[config.mk]
export PLATFORM = asap7
export DESIGN_NAME = spi_ram_master
export DESIGN_NICKNAME = d
export VERILOG_FILES = /design/src/rtl/spi_ram_master.sv
export SDC_FILE = /design/constraint.sdc
export NUM_CORES = 1
export LEC_CHECK = 0
export BUFFER_PORTS_ARGS = -buffer_cell BUFx2_ASAP7_75t_R
export CAP_MARGIN = 20
export CELL_PAD_IN_SITES_DETAIL_PLACEMENT = 1
export CELL_PAD_IN_SITES_GLOBAL_PLACEMENT = 2
export CORE_ASPECT_RATIO = 1.1
export CORE_UTILIZATION = 37
export CORNER = TC
export CTS_CLUSTER_DIAMETER = 30
export DETAILED_ROUTE_END_ITERATION = 16
export GPL_TIMING_DRIVEN = 0
export HOLD_SLACK_MARGIN = 3.0
export PLACE_DENSITY = 0.85
export SLEW_MARGIN = 40
export SYNTH_ARGS = -nofsm -noshare
export SYNTH_HDL_FRONTEND = slang
export SYNTH_SLANG_ARGS = --single-unit
[constraint.sdc]
# times in ps, capacitances in fF
create_clock -name clk -period 270 [get_ports clk]
set_input_delay 40.5 -clock clk [delete_from_list [all_inputs] [get_ports clk]]
set_output_delay 40.5 -clock clk [all_outputs]
set_load 1 [all_outputs]
[src/rtl/spi_ram_master.sv]
// SPI mode-0 master for the SPI RAM slave: shifts out {cmd, payload} MSB first
// and, for read-data commands, clocks 8 bits back from MISO after a turnaround.
module spi_ram_master #(
  parameter int unsigned CLK_DIV   = 1,
  parameter int unsigned TURN_BITS = 1,
  parameter int unsigned GUARD     = 2
) (
  input  logic       clk,
  input  logic       reset,
  input  logic       start,
  input  logic [1:0] cmd,
  input  logic [7:0] payload,
  output logic       busy,
  output logic       done,
  output logic [7:0] rd_data,
  output logic       rd_valid,
  output logic       SS_n,
  output logic       SCLK,
  output logic       MOSI,
  input  logic       MISO
);

  localparam int unsigned DIV_W  = 8;
  localparam int unsigned BIT_W  = 4;
  // FINISH and the IDLE accept cycle already give two high cycles of SS_n
  localparam int unsigned GCNT_W = (GUARD > 3) ? $clog2(GUARD - 2) : 1;

  typedef enum logic [2:0] {
    S_IDLE, S_SHIFT_OUT, S_TURN, S_SHIFT_IN, S_FINISH, S_GUARD
  } state_t;

  state_t              state_q, state_d;
  logic [DIV_W-1:0]    div_q, div_d;
  logic [BIT_W-1:0]    bit_q, bit_d;
  logic [GCNT_W-1:0]   gcnt_q, gcnt_d;
  logic [8:0]          sh_q, sh_d;
  logic [1:0]          cmd_q, cmd_d;
  logic [6:0]          rd_sh_q, rd_sh_d;
  logic [7:0]          rd_data_q, rd_data_d;
  logic                ss_n_q, ss_n_d;
  logic                sclk_q, sclk_d;
  logic                mosi_q, mosi_d;
  logic                busy_q, busy_d;
  logic                done_q, done_d;
  logic                rd_valid_q, rd_valid_d;
  logic                phase_end;
  logic                sclk_fall;

  assign phase_end = (div_q == DIV_W'(CLK_DIV - 1));
  assign sclk_fall = phase_end && sclk_q;

  // Next-state and registered-output computation
  always_comb begin
    state_d    = state_q;
    div_d      = div_q;
    bit_d      = bit_q;
    gcnt_d     = gcnt_q;
    sh_d       = sh_q;
    cmd_d      = cmd_q;
    rd_sh_d    = rd_sh_q;
    rd_data_d  = rd_data_q;
    ss_n_d     = ss_n_q;
    sclk_d     = sclk_q;
    mosi_d     = mosi_q;
    busy_d     = busy_q;
    done_d     = 1'b0;
    rd_valid_d = 1'b0;

    if (state_q == S_SHIFT_OUT || state_q == S_TURN || state_q == S_SHIFT_IN) begin
      if (phase_end) begin
        div_d  = '0;
        sclk_d = ~sclk_q;
      end else begin
        div_d = div_q + DIV_W'(1);
      end
    end

    case (state_q)
      S_IDLE: begin
        busy_d = 1'b0;
        if (start) begin
          state_d = S_SHIFT_OUT;
          sh_d    = {cmd[0], payload};
          cmd_d   = cmd;
          rd_sh_d = '0;
          mosi_d  = cmd[1];
          ss_n_d  = 1'b0;
          sclk_d  = 1'b0;
          busy_d  = 1'b1;
          div_d   = '0;
          bit_d   = '0;
        end
      end
      S_SHIFT_OUT: begin
        if (sclk_fall) begin
          if (bit_q == BIT_W'(9)) begin
            bit_d = '0;
            if (cmd_q == 2'b11) begin
              mosi_d  = 1'b0;
              state_d = (TURN_BITS == 0) ? S_SHIFT_IN : S_TURN;
            end else begin
              state_d = S_FINISH;
              ss_n_d  = 1'b1;
              sclk_d  = 1'b0;
              mosi_d  = 1'b0;
              done_d  = 1'b1;
            end
          end else begin
            bit_d  = bit_q + BIT_W'(1);
            mosi_d = sh_q[8];
            sh_d   = {sh_q[7:0], 1'b0};
          end
        end
      end
      S_TURN: begin
        if (sclk_fall) begin
          if (bit_q == BIT_W'(TURN_BITS - 1)) begin
            bit_d   = '0;
            state_d = S_SHIFT_IN;
          end else begin
            bit_d = bit_q + BIT_W'(1);
          end
        end
      end
      S_SHIFT_IN: begin
        if (sclk_fall) begin
          rd_sh_d = {rd_sh_q[5:0], MISO};
          if (bit_q == BIT_W'(7)) begin
            state_d    = S_FINISH;
            rd_data_d  = {rd_sh_q, MISO};
            rd_valid_d = 1'b1;
            ss_n_d     = 1'b1;
            sclk_d     = 1'b0;
            mosi_d     = 1'b0;
            done_d     = 1'b1;
          end else begin
            bit_d = bit_q + BIT_W'(1);
          end
        end
      end
      S_FINISH: begin
        gcnt_d = '0;
        if (GUARD > 2) begin
          state_d = S_GUARD;
        end else begin
          state_d = S_IDLE;
          busy_d  = 1'b0;
        end
      end
      S_GUARD: begin
        if (gcnt_q == GCNT_W'(GUARD - 3)) begin
          state_d = S_IDLE;
          busy_d  = 1'b0;
        end else begin
          gcnt_d = gcnt_q + GCNT_W'(1);
        end
      end
      default: begin
        state_d = S_IDLE;
        ss_n_d  = 1'b1;
        sclk_d  = 1'b0;
        mosi_d  = 1'b0;
        busy_d  = 1'b0;
      end
    endcase
  end

  always_ff @(posedge clk or negedge reset) begin
    if (!reset) begin
      state_q    <= S_IDLE;
      div_q      <= '0;
      bit_q      <= '0;
      gcnt_q     <= '0;
      sh_q       <= '0;
      cmd_q      <= '0;
      rd_sh_q    <= '0;
      rd_data_q  <= '0;
      ss_n_q     <= 1'b1;
      sclk_q     <= 1'b0;
      mosi_q     <= 1'b0;
      busy_q     <= 1'b0;
      done_q     <= 1'b0;
      rd_valid_q <= 1'b0;
    end else begin
      state_q    <= state_d;
      div_q      <= div_d;
      bit_q      <= bit_d;
      gcnt_q     <= gcnt_d;
      sh_q       <= sh_d;
      cmd_q      <= cmd_d;
      rd_sh_q    <= rd_sh_d;
      rd_data_q  <= rd_data_d;
      ss_n_q     <= ss_n_d;
      sclk_q     <= sclk_d;
      mosi_q     <= mosi_d;
      busy_q     <= busy_d;
      done_q     <= done_d;
      rd_valid_q <= rd_valid_d;
    end
  end

  assign busy     = busy_q;
  assign done     = done_q;
  assign rd_data  = rd_data_q;
  assign rd_valid = rd_valid_q;
  assign SS_n     = ss_n_q;
  assign SCLK     = sclk_q;
  assign MOSI     = mosi_q;

endmodule

# Yosys cells after proc, flatten, opt, wreduce, memory -nomap -nowiden
# Cells that the tools add are included.
# word_totals
regBits	48
wordCells	123
# classes
n_addsub	3
eq_ne	19
mux	63
bitwise	3
n_reduce_logical	21
# op_table
cell	n
8-bit two-way mux	4
1-bit two-way mux	28
4-bit two-way mux	7
3-bit two-way mux	9
9-bit two-way mux	3
9-bit one-hot mux with 2 select lines	1
2-bit != test, second input constant	8
4-bit one-hot mux with 4 select lines	1
3-bit one-hot mux with 5 select lines	1
7-bit two-way mux	2
7-bit one-hot mux with 2 select lines	1
1-bit one-hot mux with 4 select lines	3
8-bit by 1-bit adder with 8-bit output, second input constant	1
8-bit zero test	1
8-bit AND reduction	1
7-bit AND reduction	1
3-bit by 2-bit equality test with 1-bit output, second input constant	2
3-bit equality test, second input constant	2
2-bit by 1-bit != test with 1-bit output, second input constant	3
3-bit AND reduction	2
6-bit AND reduction	1
2-bit nonzero test	3
3-bit OR reduction	2
5-bit AND reduction	1
16 further kinds	21

# Depth between registers and ports, before layout
# Gate-level depths: netlist of the first run.
# logic_depth
depth_word	8
depth_mapped	8

# Worst setup path before layout of the first run
# Ideal clock, no wire load.
# synth_timing
path_type	register -> register
startpoint	reg state_q[2]
endpoint	reg bit_q[1]
setup_time_ps	21.8
t_arrival_ps	254.8
required_time_ps	248.2
path_slack_ps	-6.6
stages_incl_launch_ff	9
synth_period_minus_slack_ps	276.6
cell_sequence	DFFASRHQNx1 > INVx2 > BUFx6f > OR4x1 > BUFx6f > AO21x1 > BUFx6f > NAND2x1 > AO32x1
# synth_between
elab_chain_len	3
word_cells_on_any_way	12
classes_between	eq/ne (8); mux (1); reduce/logical (3)
# synth_lines
element	line	rtl
start, declared	32	state_t state_q, state_d;
start signal, assigned	185	state_q <= state_d;
3-bit by 2-bit equality test with 1-bit output, or another cell as far along	78	case (state_q)
2-bit != test (no line) or 4-bit nonzero test (tied branches)	n/a	
6-bit AND reduction (no line)	n/a	
end signal, assigned	187	bit_q <= bit_d;
end, declared	34	logic [BIT_W-1:0] bit_q, bit_d;
# Several ways; a longest one is shown, not always the timed one.
# A chain may end at the register's enable or synchronous reset.

# Worst setup path in the final report of the first run
# layout_timing
startpoint	reg div_q[1]
endpoint	reg div_q[7]
# layout_between
elab_chain_len	5
word_cells_on_any_way	6
classes_between	add/sub (1); mux (4); reduce/logical (1)
# layout_lines
element	line	rtl
start, declared	33	logic [DIV_W-1:0] div_q, div_d;
start signal, assigned	186	div_q <= div_d;
8-bit by 1-bit adder with 8-bit output or 8-bit zero test (tied branches)	74, 49	
8-bit two-way mux *	70	if (phase_end) begin
8-bit two-way mux *	69	if (state_q == S_SHIFT_OUT || state_q == S_TURN || state_q == S_SHIFT_IN) begin
8-bit two-way mux	81	if (start) begin
8-bit two-way mux *	78	
via div_d[7]	33	
# Mark *: on every way through the listed nets, which the timed path passes. The rest lies on a longest branch.

==> results of run 1 <==
layer usage:
metal / wire (um) / vias up / part of all wire
M7: 0 / - / 0
M1: - / 1114 / -
M6: 0 / 0 / 0
M4: 45 / 17 / 0.055
M2: 325 / 1596 / 0.39
M3: 443 / 95 / 0.54
M5: 11 / 0 / 0.013
layout by cell type (no fill, tap or decap), types with 5 or more instances in the layout:
master,instances
AND2x2,8
TIEHIx1,48
INVx1,24
NOR2x1,5
OA211x2,7
OR2x2,11
BUFx2,38
BUFx6f,11
OA21x2,11
AO21x1,16
AND3x1,8
AOI21x1,15
OR4x1,6
NAND2x1,21
OAI21x1,5
BUFx3,41
OR3x1,12
DFFASRHQNx1,48
AND4x1,14
repair_timing:
action                                 CTS  global route
resized for setup                       21            12
pin swaps                               13            25
gates cloned                             0             2
setup buffers                           25            20
hold buffers                             5             0
endpoints found under the hold margin   34             0
setup endpoints to repair               32            37
logic make-up (layout without fill, tap and decap cells):
kind of cell / Yosys count / count (layout) / share of synthesized area
buffers and inverters: 40 / 125 / 0.06804
AOI/OAI and AO/OA: 62 / 62 / 0.1739
other: 1 / 48 / 0.001147
xor gates and xnor gates: 6 / 6 / 0.02523
DFF: 48 / 48 / 0.4771
and+or+nand+nor: 104 / 104 / 0.2546
power by group through the flow:
stage / registers (uW) / logic [uW] / clock network [uW]
6_report: 319 / 789 / 111
5_1_grt: 324 / 830 / 118
4_1_cts: 318 / 733 / 113
3_5_place_dp: 336 / 617 / 0
3_3_place_gp: 334 / 610 / 0
2_1_floorplan: 328 / 541 / 0
flip-flops by register name, indices dropped and copies added, names as in the netlist:
signal and flops:
sh_q 9, div_q 8, rd_data 8, rd_sh_q 7, bit_q 4, state_q 3, cmd_q 2, MOSI 1
SCLK 1, SS_n 1, busy 1, done 1, gcnt_q 1, rd_valid 1
worst max path at each step:
stage,start,endpoint
floorplan,state_q[2],bit_q[1]
global placement,state_q[1],sh_q[0]
detailed placement,state_q[1],sh_q[0]
CTS,state_q[2],bit_q[1]
global route,state_q[2],bit_q[1]
finish,div_q[1],div_q[7]
through the flow:
| stage | power (uW) | std cells | hold slack [ps] | utilization | setup slack [ps] |
|---|---|---|---|---|---|
| finish | 1218 | 471 | 7.927 | 0.5052 | -3.549 |
| global route | 1271 | 471 | 9.445 | 0.5052 | -8.476 |
| CTS | 1164 | 451 | 11.30 | 0.4831 | -6.719 |
| detailed placement | 953.2 | 413 | 57.55 | 0.4398 | -22.72 |
| global placement | 944.1 | 413 | 57.24 | 0.4396 | -20.40 |
| floorplan | 868.4 | 308 | 13.83 | - | -1.040 |
cell usage after synthesis, types with 2 or more instances:
cell / n / share of area
BUFx6f: 5 / 0.019
OR4x1: 6 / 0.016
OR3x1: 13 / 0.030
AND4x1: 14 / 0.037
AO32x1: 4 / 0.012
OA211x2: 7 / 0.021
NAND2x1: 24 / 0.055
INVx1: 25 / 0.029
DFFASRHQNx1: 48 / 0.48
INVx2: 2 / 0.0031
OR2x2: 13 / 0.030
AND5x1: 3 / 0.0092
OAI21x1: 5 / 0.015
AO22x1: 2 / 0.0069
NAND3x1: 2 / 0.0084
AOI21x1: 15 / 0.046
BUFx2: 3 / 0.0057
AO21x1: 17 / 0.039
NOR2x1: 5 / 0.011
XNOR2x2: 2 / 0.0084
BUFx3: 2 / 0.0046
AND3x1: 12 / 0.028
AND2x2: 10 / 0.023
XOR2x2: 4 / 0.017
INVx3: 2 / 0.0038
OA21x2: 11 / 0.029
layout make-up:
type | count | area (um^2) | share of cell area
sequential | 48 | 18.20 | 0.3559
inverter | 29 | 1.414 | 0.02766
tie | 48 | 2.100 | 0.04106
clock inverter | 2 | 0.1604 | 0.003137
clock buffer | 6 | 0.5686 | 0.01112
multi-input combinational | 172 | 18.47 | 0.3613
buffer | 9 | 1.283 | 0.02509
tap | 78 | 2.274 | 0.04448
timing repair buffer | 79 | 6.663 | 0.1303
==> results.ini, run 1 <==
[outcome]
status = finished with violations
violations = setup timing

[timing]
rsz0062_at_grt = yes
relSlewSlack = 0.5049
finalSetupViolCount = 1
fmax_mhz = 3656
fin_setup_tns_ps = -3.549
worst_pin_slew_ps = 158.4
period_needed_ps = 273.5
clock_skew_ps = 6.265
finalCritPeriodShare = 1.013
slew_violations = 0
fin_ws_ps = -3.549
hold_violations = 0

[detailed_routing]
drc_errors = 0
drt-wirelength-per-cell_um = 1.752
ant_nets = 0
vias = 2822
viasPerCell = 5.992
first_pass_iters = 3
wirelength_um = 825
drt_first_iter_violations = 75

[yosys]
synth_warnings = 1
syn_avg_cell_area_um2 = 0.1461
synth_seq_area_share = 0.4771
asyncSetResetFlopFracSynth = 1.000
ys.flop_type = DFFASRHQNx1
synthCells = 261
synth_seq_cells = 48
syn_area_um2 = 38.14
yosysUniqueCellTypes = 31

[critical_path]
required_ps = 319
cpMostUsedCell = OR3x1
path_cells = BUFx3, OR3x1, OR4x1, OR3x1, XOR2x2, AND2x2
cp.arrival_ps = 322
crit_cells = 6
crit_fanout = 2
endpoint_kind = register
crit_family = simple AND/OR/NAND/NOR gates
r2r_cells = 6
r2r_end = div_q[7]
critPathSlowestCell = DFFASRHQNx1
rrSetupSlack_ps = -4
worstSetupPathType = register to register
slowest_delay_ps = 72
cp-start-kind = register
timing.rr.start = div_q[1]
path_buf_inv = 1

[clocking]
clock-sinks = 48
cts_tree = done
clk_pin_slew_worst_paths_ps = 46
clk_latency_ps = 59
cts_buffers = 5
clockRootBuffer = BUFx2
htreeDepth = 2
clockBufferDepth = 2

[floorplan]
fp.dieW_um = 11.68
fp-row-count = 39
fp.dieH_um = 12.65
core_region_area_um2 = 101.2
start_util = 0.3768
dieArea_um2 = 147.7
ios = 28

[place]
place_area_um2 = 44.51
portBuffers = 27
place_congestion = 0.4952
dp_hpwl_um = 547.5

[power_and_ir_drop]
power_switching_share = 0.4107
intPower_uw = 717.8
p_seq_frac = 0.262
comb_power_share = 0.648
peakVddDrop_v = 0.007450
p_switching_uw = 500.3
p_leak_uw = 0.04074
powerDensity_mw_per_mm2 = 23820
clock_power_share = 0.091

[global_routing]
grt_max_degree = 49
m2_usage = 0.1518
use_m4 = 0.01630
busiest_layer = M2
grt_pass1_wl_mm = 1.303
grt_use_total = 0.06701
grt.overflow.total = 0
grt_pass1_vias = 2728
use_m3 = 0.1448

[final_layout]
diodes = 0
area_delta_synth_final_pct = 34.06
drive_gt1_frac = 0.4071
stdcell_area_um2 = 51.13
nFillCells = 698
final_nets = 406

[run]
maxCapViolations = 0

[worst_hold_path]
min_path_type = input port to async pin

Note: power is estimated with default switching activity, not from simulation.
==> run 2, diff against run 1 <==
- ABC_AREA: not set -> 1
- BUFFER_PORTS_ARGS: -buffer_cell BUFx2_ASAP7_75t_R -> not set
- CAP_MARGIN: 20 -> 10
- CORE_UTILIZATION: 37 -> 39
- DONT_BUFFER_PORTS: not set -> 1
==> run 2 against run 1 <==
  * The flow finishes with violations (hold timing, setup timing)
  * Utilization up 2.6 points
  * Final cell count up 11%
  * Hold slack worse by 9.5 ps
  * Maximum frequency up 1.1%
  * Largest cell class unchanged
==> results.ini, run 2 <==
[outcome]
status = finished with violations
violations = hold timing, setup timing

[clocking]
clk_pin_slew_worst_paths_ps = 27
clock-sinks = 48
cts_tree = done
clockRootBuffer = BUFx4
clk_latency_ps = 59
clockBufferDepth = 2
htreeDepth = 2
cts_buffers = 5

[final_layout]
drive_gt1_frac = 0.3356
largest_reg_flops = 9
regMostFlops = sh_q
final_cell_mix = DFFASRHQNx1, TIEHIx1, BUFx3
fin_util = 0.5308
nFillCells = 746
final_nets = 454
diodes = 0
multi_input_area_um2 = 22.76
area_delta_synth_final_pct = 31.90
seq_area_um2 = 18.20

[detailed_routing]
drc_errors = 0
drt_first_iter_violations = 30
drt-wirelength-per-cell_um = 1.679
wirelength_um = 875
first_pass_iters = 3
m2_length_um = 339
vias = 2983
wl_m4_um = 32
ant_nets = 0
highest_layer = M5
dr_wl_m3_um = 477
viasPerCell = 5.726

[timing]
slew_violations = 0
relSlewSlack = 0.5010
clock_skew_ps = 3.641
worst_pin_slew_ps = 159.7
period_needed_ps = 270.4
finalSetupViolCount = 2
fin_ws_ps = -0.4384
fmax_mhz = 3698
hold_violations = 2
finalCritPeriodShare = 1.002
rsz0062_at_grt = yes
holdWs_ps = -1.608

[critical_path]
worstSetupPathType = register to register
endpoint_kind = register
r2r_end = rd_sh_q[6]
r2r_cells = 8
crit_start = state_q[2]
required_ps = 311
timing.rr.start = state_q[2]
cp-start-kind = register
crit_fanout = 5
cp.arrival_ps = 312
rrSetupSlack_ps = -0.4

[floorplan]
fp.dieW_um = 12.06
dieArea_um2 = 157.6
start_util = 0.4024
core_region_area_um2 = 107.9
ios = 28
fp-row-count = 40
fp.dieH_um = 13.07

[worst_hold_path]
min_path_type = input port to async pin

[place]
dp_hpwl_um = 581.4
portBuffers = 0
place_ws_ps = -50.53
place_congestion = 0.5354

[global_routing]
grt_pass1_vias = 2992
grt_pass1_wl_mm = 1.460
grt.overflow.total = 0
grt_use_total = 0.07227
grt_max_degree = 49

[yosys]
ys.flop_type = DFFASRHQNx1
synth_seq_cells = 48
syn_avg_cell_area_um2 = 0.1396
asyncSetResetFlopFracSynth = 1.000
synth_top_area_share = 0.4191
yosysUniqueCellTypes = 28
synthCells = 311
netlist.top_cell.by_area = DFFASRHQNx1
syn_area_um2 = 43.42
synth_warnings = 1
synth_most_common_cell = DFFASRHQNx1
synth_seq_area_share = 0.4191
ys_top_cells_by_count = DFFASRHQNx1, NOR2x1, NAND2x1
synth.area.top_cells = DFFASRHQNx1, NOR2x1, NAND2x1

[power_and_ir_drop]
p_leak_uw = 0.04464
peakVddDrop_v = 0.009990
powerDensity_mw_per_mm2 = 26220

[run]
maxCapViolations = 0

run 2: changes by cell type after synthesis, moves of 7 or more:
cell,before,now
OA211x2,7,0
AND3x1,12,5
OAI21x1,5,27
NAND2x1,24,46
AND4x1,14,1
INVx1,25,42
OR3x1,13,6
NOR2x1,5,47
AND2x2,10,2
NAND2x2,1,9
OR2x2,13,0
run 2: per-stage QoR:
stage          hold slack [ps]  area, um^2  instances  setup TNS, ps  power, uW
6_report                -1.608       57.27        521        -0.5902       1502
4_1_cts                  3.406       54.38        505         -14.29       1400
5_1_grt                 0.9826       57.27        521         -202.9       1566
2_1_floorplan            13.83       45.62        358         -524.3       1023
3_3_place_gp             21.04       47.95        438          -1205       1093
3_5_place_dp             21.02       47.95        438          -1288       1099
run 2: critical path, cell delays in order (launching register included):
cell         delay, ps
DFFASRHQNx1         65
BUFx3               26
BUFx3               19
AND3x4              28
BUFx6f              20
AOI21x1             30
NAND2x2             22
BUFx6f              27
OAI21x1             13
run 2: timing repair:
| action | in CTS | in global routing |
|---|---|---|
| hold buffers | 16 | 1 |
| hold endpoints to repair | 63 | 1 |
| resized for setup | 14 | 33 |
| pin swaps | 16 | 41 |
| cloned | 2 | 1 |
| setup buffers | 41 | 16 |
| setup endpoints to repair | 42 | 38 |
run 2: cells by family after synthesis:
| logic type | synth area share |
|---|---|
| AND/OR/NAND/NOR | 0.3052 |
| AO/OA/AOI/OAI | 0.1756 |
| buffers and inverters | 0.08798 |
| flip-flops | 0.4191 |
| XOR/XNOR | 0.01108 |
| other | 0.001007 |
run 2: worst max-delay path by stage:
| stage | cells past startpoint | to | slack (ps) |
|---|---|---|---|
| 6_report | 8 | rd_sh_q[6] | -0.4 |
| 2_1_floorplan | 9 | sh_q[0] | -29 |
| 3_3_place_gp | 9 | sh_q[4] | -49 |
| 5_1_grt | 7 | bit_q[2] | -10 |
| 4_1_cts | 7 | bit_q[1] | -7 |
| 3_5_place_dp | 9 | sh_q[7] | -51 |
run 2: layer usage:
layer	vias up	GRT usage
M7	-	0
M6	0	0
M5	0	0.01769
M4	23	0.01526
M3	83	0.1622
M2	1696	0.1540
M1	1181	-
run 2: power by group:
group | leakage (uW) | internal [uW] | switching (uW)
logic | 0.0362 | 487 | 603
registers | 0.00742 | 246 | 45.2
clock network | 0.00101 | 51.5 | 69.4
run 2: final cells by class:
| type | instances | area share |
|---|---|---|
| multi-input combinational | 206 | 0.3974 |
| buffer | 7 | 0.02291 |
| clock buffer | 7 | 0.01324 |
| tap | 80 | 0.04073 |
| inverter | 48 | 0.04277 |
| sequential | 48 | 0.3177 |
| timing repair buffer | 76 | 0.1270 |
| tie | 48 | 0.03666 |
| clock inverter | 1 | 0.001527 |
==> run 3, diff against run 2 <==
- GPL_TIMING_DRIVEN: 0 -> not set
==> run 3 against run 2 <==
  * The flow now finishes without violations
  * Power down 3.8%
  * Sequential cell count unchanged
  * Hold slack better by 5.4 ps
  * Non-clock buffer count up 6
  * Global-route usage down 0.43 points
  * Register-to-register slack about the same
  * Critical endpoint is now state_q[0]
  * Largest cell class unchanged
==> results.ini, run 3 (same netlist as run 2, synthesis figures left out) <==
[worst_hold_path]
min_from = payload[5]
whs_path_depth = 3
min_path_type = input port to register

[detailed_routing]
first_pass_iters = 4
viasPerCell = 5.700
vias = 3004
drt_first_iter_violations = 66
drc_errors = 0
ant_nets = 0
drt-wirelength-per-cell_um = 1.676
wirelength_um = 883

[global_routing]
use_m3 = 0.1524
busiest_layer = M3
grt_pass1_wl_mm = 1.381
grt_max_degree = 49
use_m4 = 0.01601
grt_pass1_vias = 3030
grt_use_total = 0.06799
m2_usage = 0.1398
grt.overflow.total = 0

[critical_path]
path_buf_inv = 3
required_ps = 314
endpoint_kind = register
r2r_cells = 11
crit_fanout = 3
cpMostUsedCell = NOR2x1
critPathSlowestCell = DFFASRHQNx1
crit_family = simple AND/OR/NAND/NOR gates
worstSetupPathType = register to register
path_cells = BUFx6f, NAND2x2, BUFx6f, NOR2x2, INVx2, NOR2x1, NOR2x1, NAND2x1, NOR2x1, NAND2x2, OAI21x1
crit_cells = 11
cp.arrival_ps = 313
cp-start-kind = register
timing.rr.start = state_q[0]
crit_start = state_q[0]
slowest_delay_ps = 71

[floorplan]
fp.dieW_um = 12.06
core_region_area_um2 = 107.9
fp.dieH_um = 13.07
fp-row-count = 40
start_util = 0.4024
dieArea_um2 = 157.6
ios = 28

[power_and_ir_drop]
comb_power_share = 0.717
power_switching_share = 0.4780
peakVddDrop_v = 0.008013
powerDensity_mw_per_mm2 = 25600
intPower_uw = 754.3
p_leak_uw = 0.04296
clock_power_share = 0.083
p_switching_uw = 690.7
p_seq_frac = 0.200
p_total_uw = 1445

[timing]
fin_ws_ps = 0.7917
period_needed_ps = 269.2
worst_pin_slew_ps = 153.9
relSlewSlack = 0.5191
rsz0062_at_grt = yes
hold_violations = 0
finalCritPeriodShare = 0.9971
finalSetupViolCount = 0
clock_skew_ps = 3.863
fmax_mhz = 3715
slew_violations = 0

[final_layout]
fin_util = 0.5231
stdcell_area_um2 = 56.44
layoutNonFillerInstCount = 527
final_common_cell = BUFx3
final_cell_mix = BUFx3, DFFASRHQNx1, TIEHIx1
drive_gt1_frac = 0.3266
largest_reg_flops = 9
regMostFlops = sh_q
diodes = 0
final_nets = 460
area_delta_synth_final_pct = 29.99

[clocking]
clock-sinks = 48
htreeDepth = 2
clk_latency_ps = 59
clockRootBuffer = BUFx4
clk_pin_slew_worst_paths_ps = 28
clockBufferDepth = 2
cts_buffers = 5
cts_tree = done

[run]
maxCapViolations = 0

[place]
place_ws_ps = -14.17
portBuffers = 0
place_congestion = 0.5808
place_area_um2 = 51.61
dp.cells = 485
dp_hpwl_um = 657.4

[outcome]
status = finished clean

-- run 3: layer usage --
| layer | up-vias | wire [um] |
|---|---|---|
| M7 | - | 0 |
| M2 | 1692 | 335 |
| M1 | 1194 | - |
| M4 | 22 | 40 |
| M3 | 96 | 479 |
| M5 | 0 | 28 |
| M6 | 0 | 0 |
-- run 3: power groups by stage --
stage                     registers [uW]  logic, uW  clock network, uW
after floorplan                      302        721                  0
final                                289       1040                120
after global routing                 292       1080                128
after global placement               300        881                  0
after CTS                            290        927                122
after detailed placement             301        891                  0
-- run 3: final cells by class --
class | count | area [um^2]
clock inverter | 1 | 0.08748
tie | 48 | 2.100
clock buffer | 7 | 0.7582
fill | 745 | 51.45
inverter | 48 | 2.362
timing repair buffer | 89 | 8.369
sequential | 48 | 18.20
multi-input combinational | 206 | 22.23
tap | 80 | 2.333
-- run 3: path summary, 6_finish.rpt --
kind,endpoint,slack (ps)
min,sh_q[5],4
max reg2reg,state_q[0],0.8
min in group asynchronous,bit_q[0],17
max in group asynchronous,SS_n,188
max,state_q[0],0.8
min reg2reg,sh_q[8],56
-- run 3: through the flow --
step / TNS [ps] / hold slack [ps]
after floorplan: -524.3 / 13.83
after global placement: -108.5 / 21.21
after detailed placement: -266.1 / 20.77
after CTS: -0.09942 / 3.385
after global routing: -128.4 / 3.028
final: 0 / 3.811
-- run 3: worst reg2reg max path, stage delays in order (launching register included) --
cell and delay (ps):
DFFASRHQNx1 71, BUFx6f 27, NAND2x2 18, BUFx6f 21, NOR2x2 12, INVx2 13, NOR2x1 15, NOR2x1 18
NAND2x1 13, NOR2x1 18, NAND2x2 15, OAI21x1 15
-- run 3: repair_timing --
item,CTS,global route
setup buffers,3,14
endpoints found under the setup margin,34,32
gates resized for setup,0,29
pin swaps,2,22
hold buffers,13,2
cloned,0,2
hold endpoints to repair,60,2
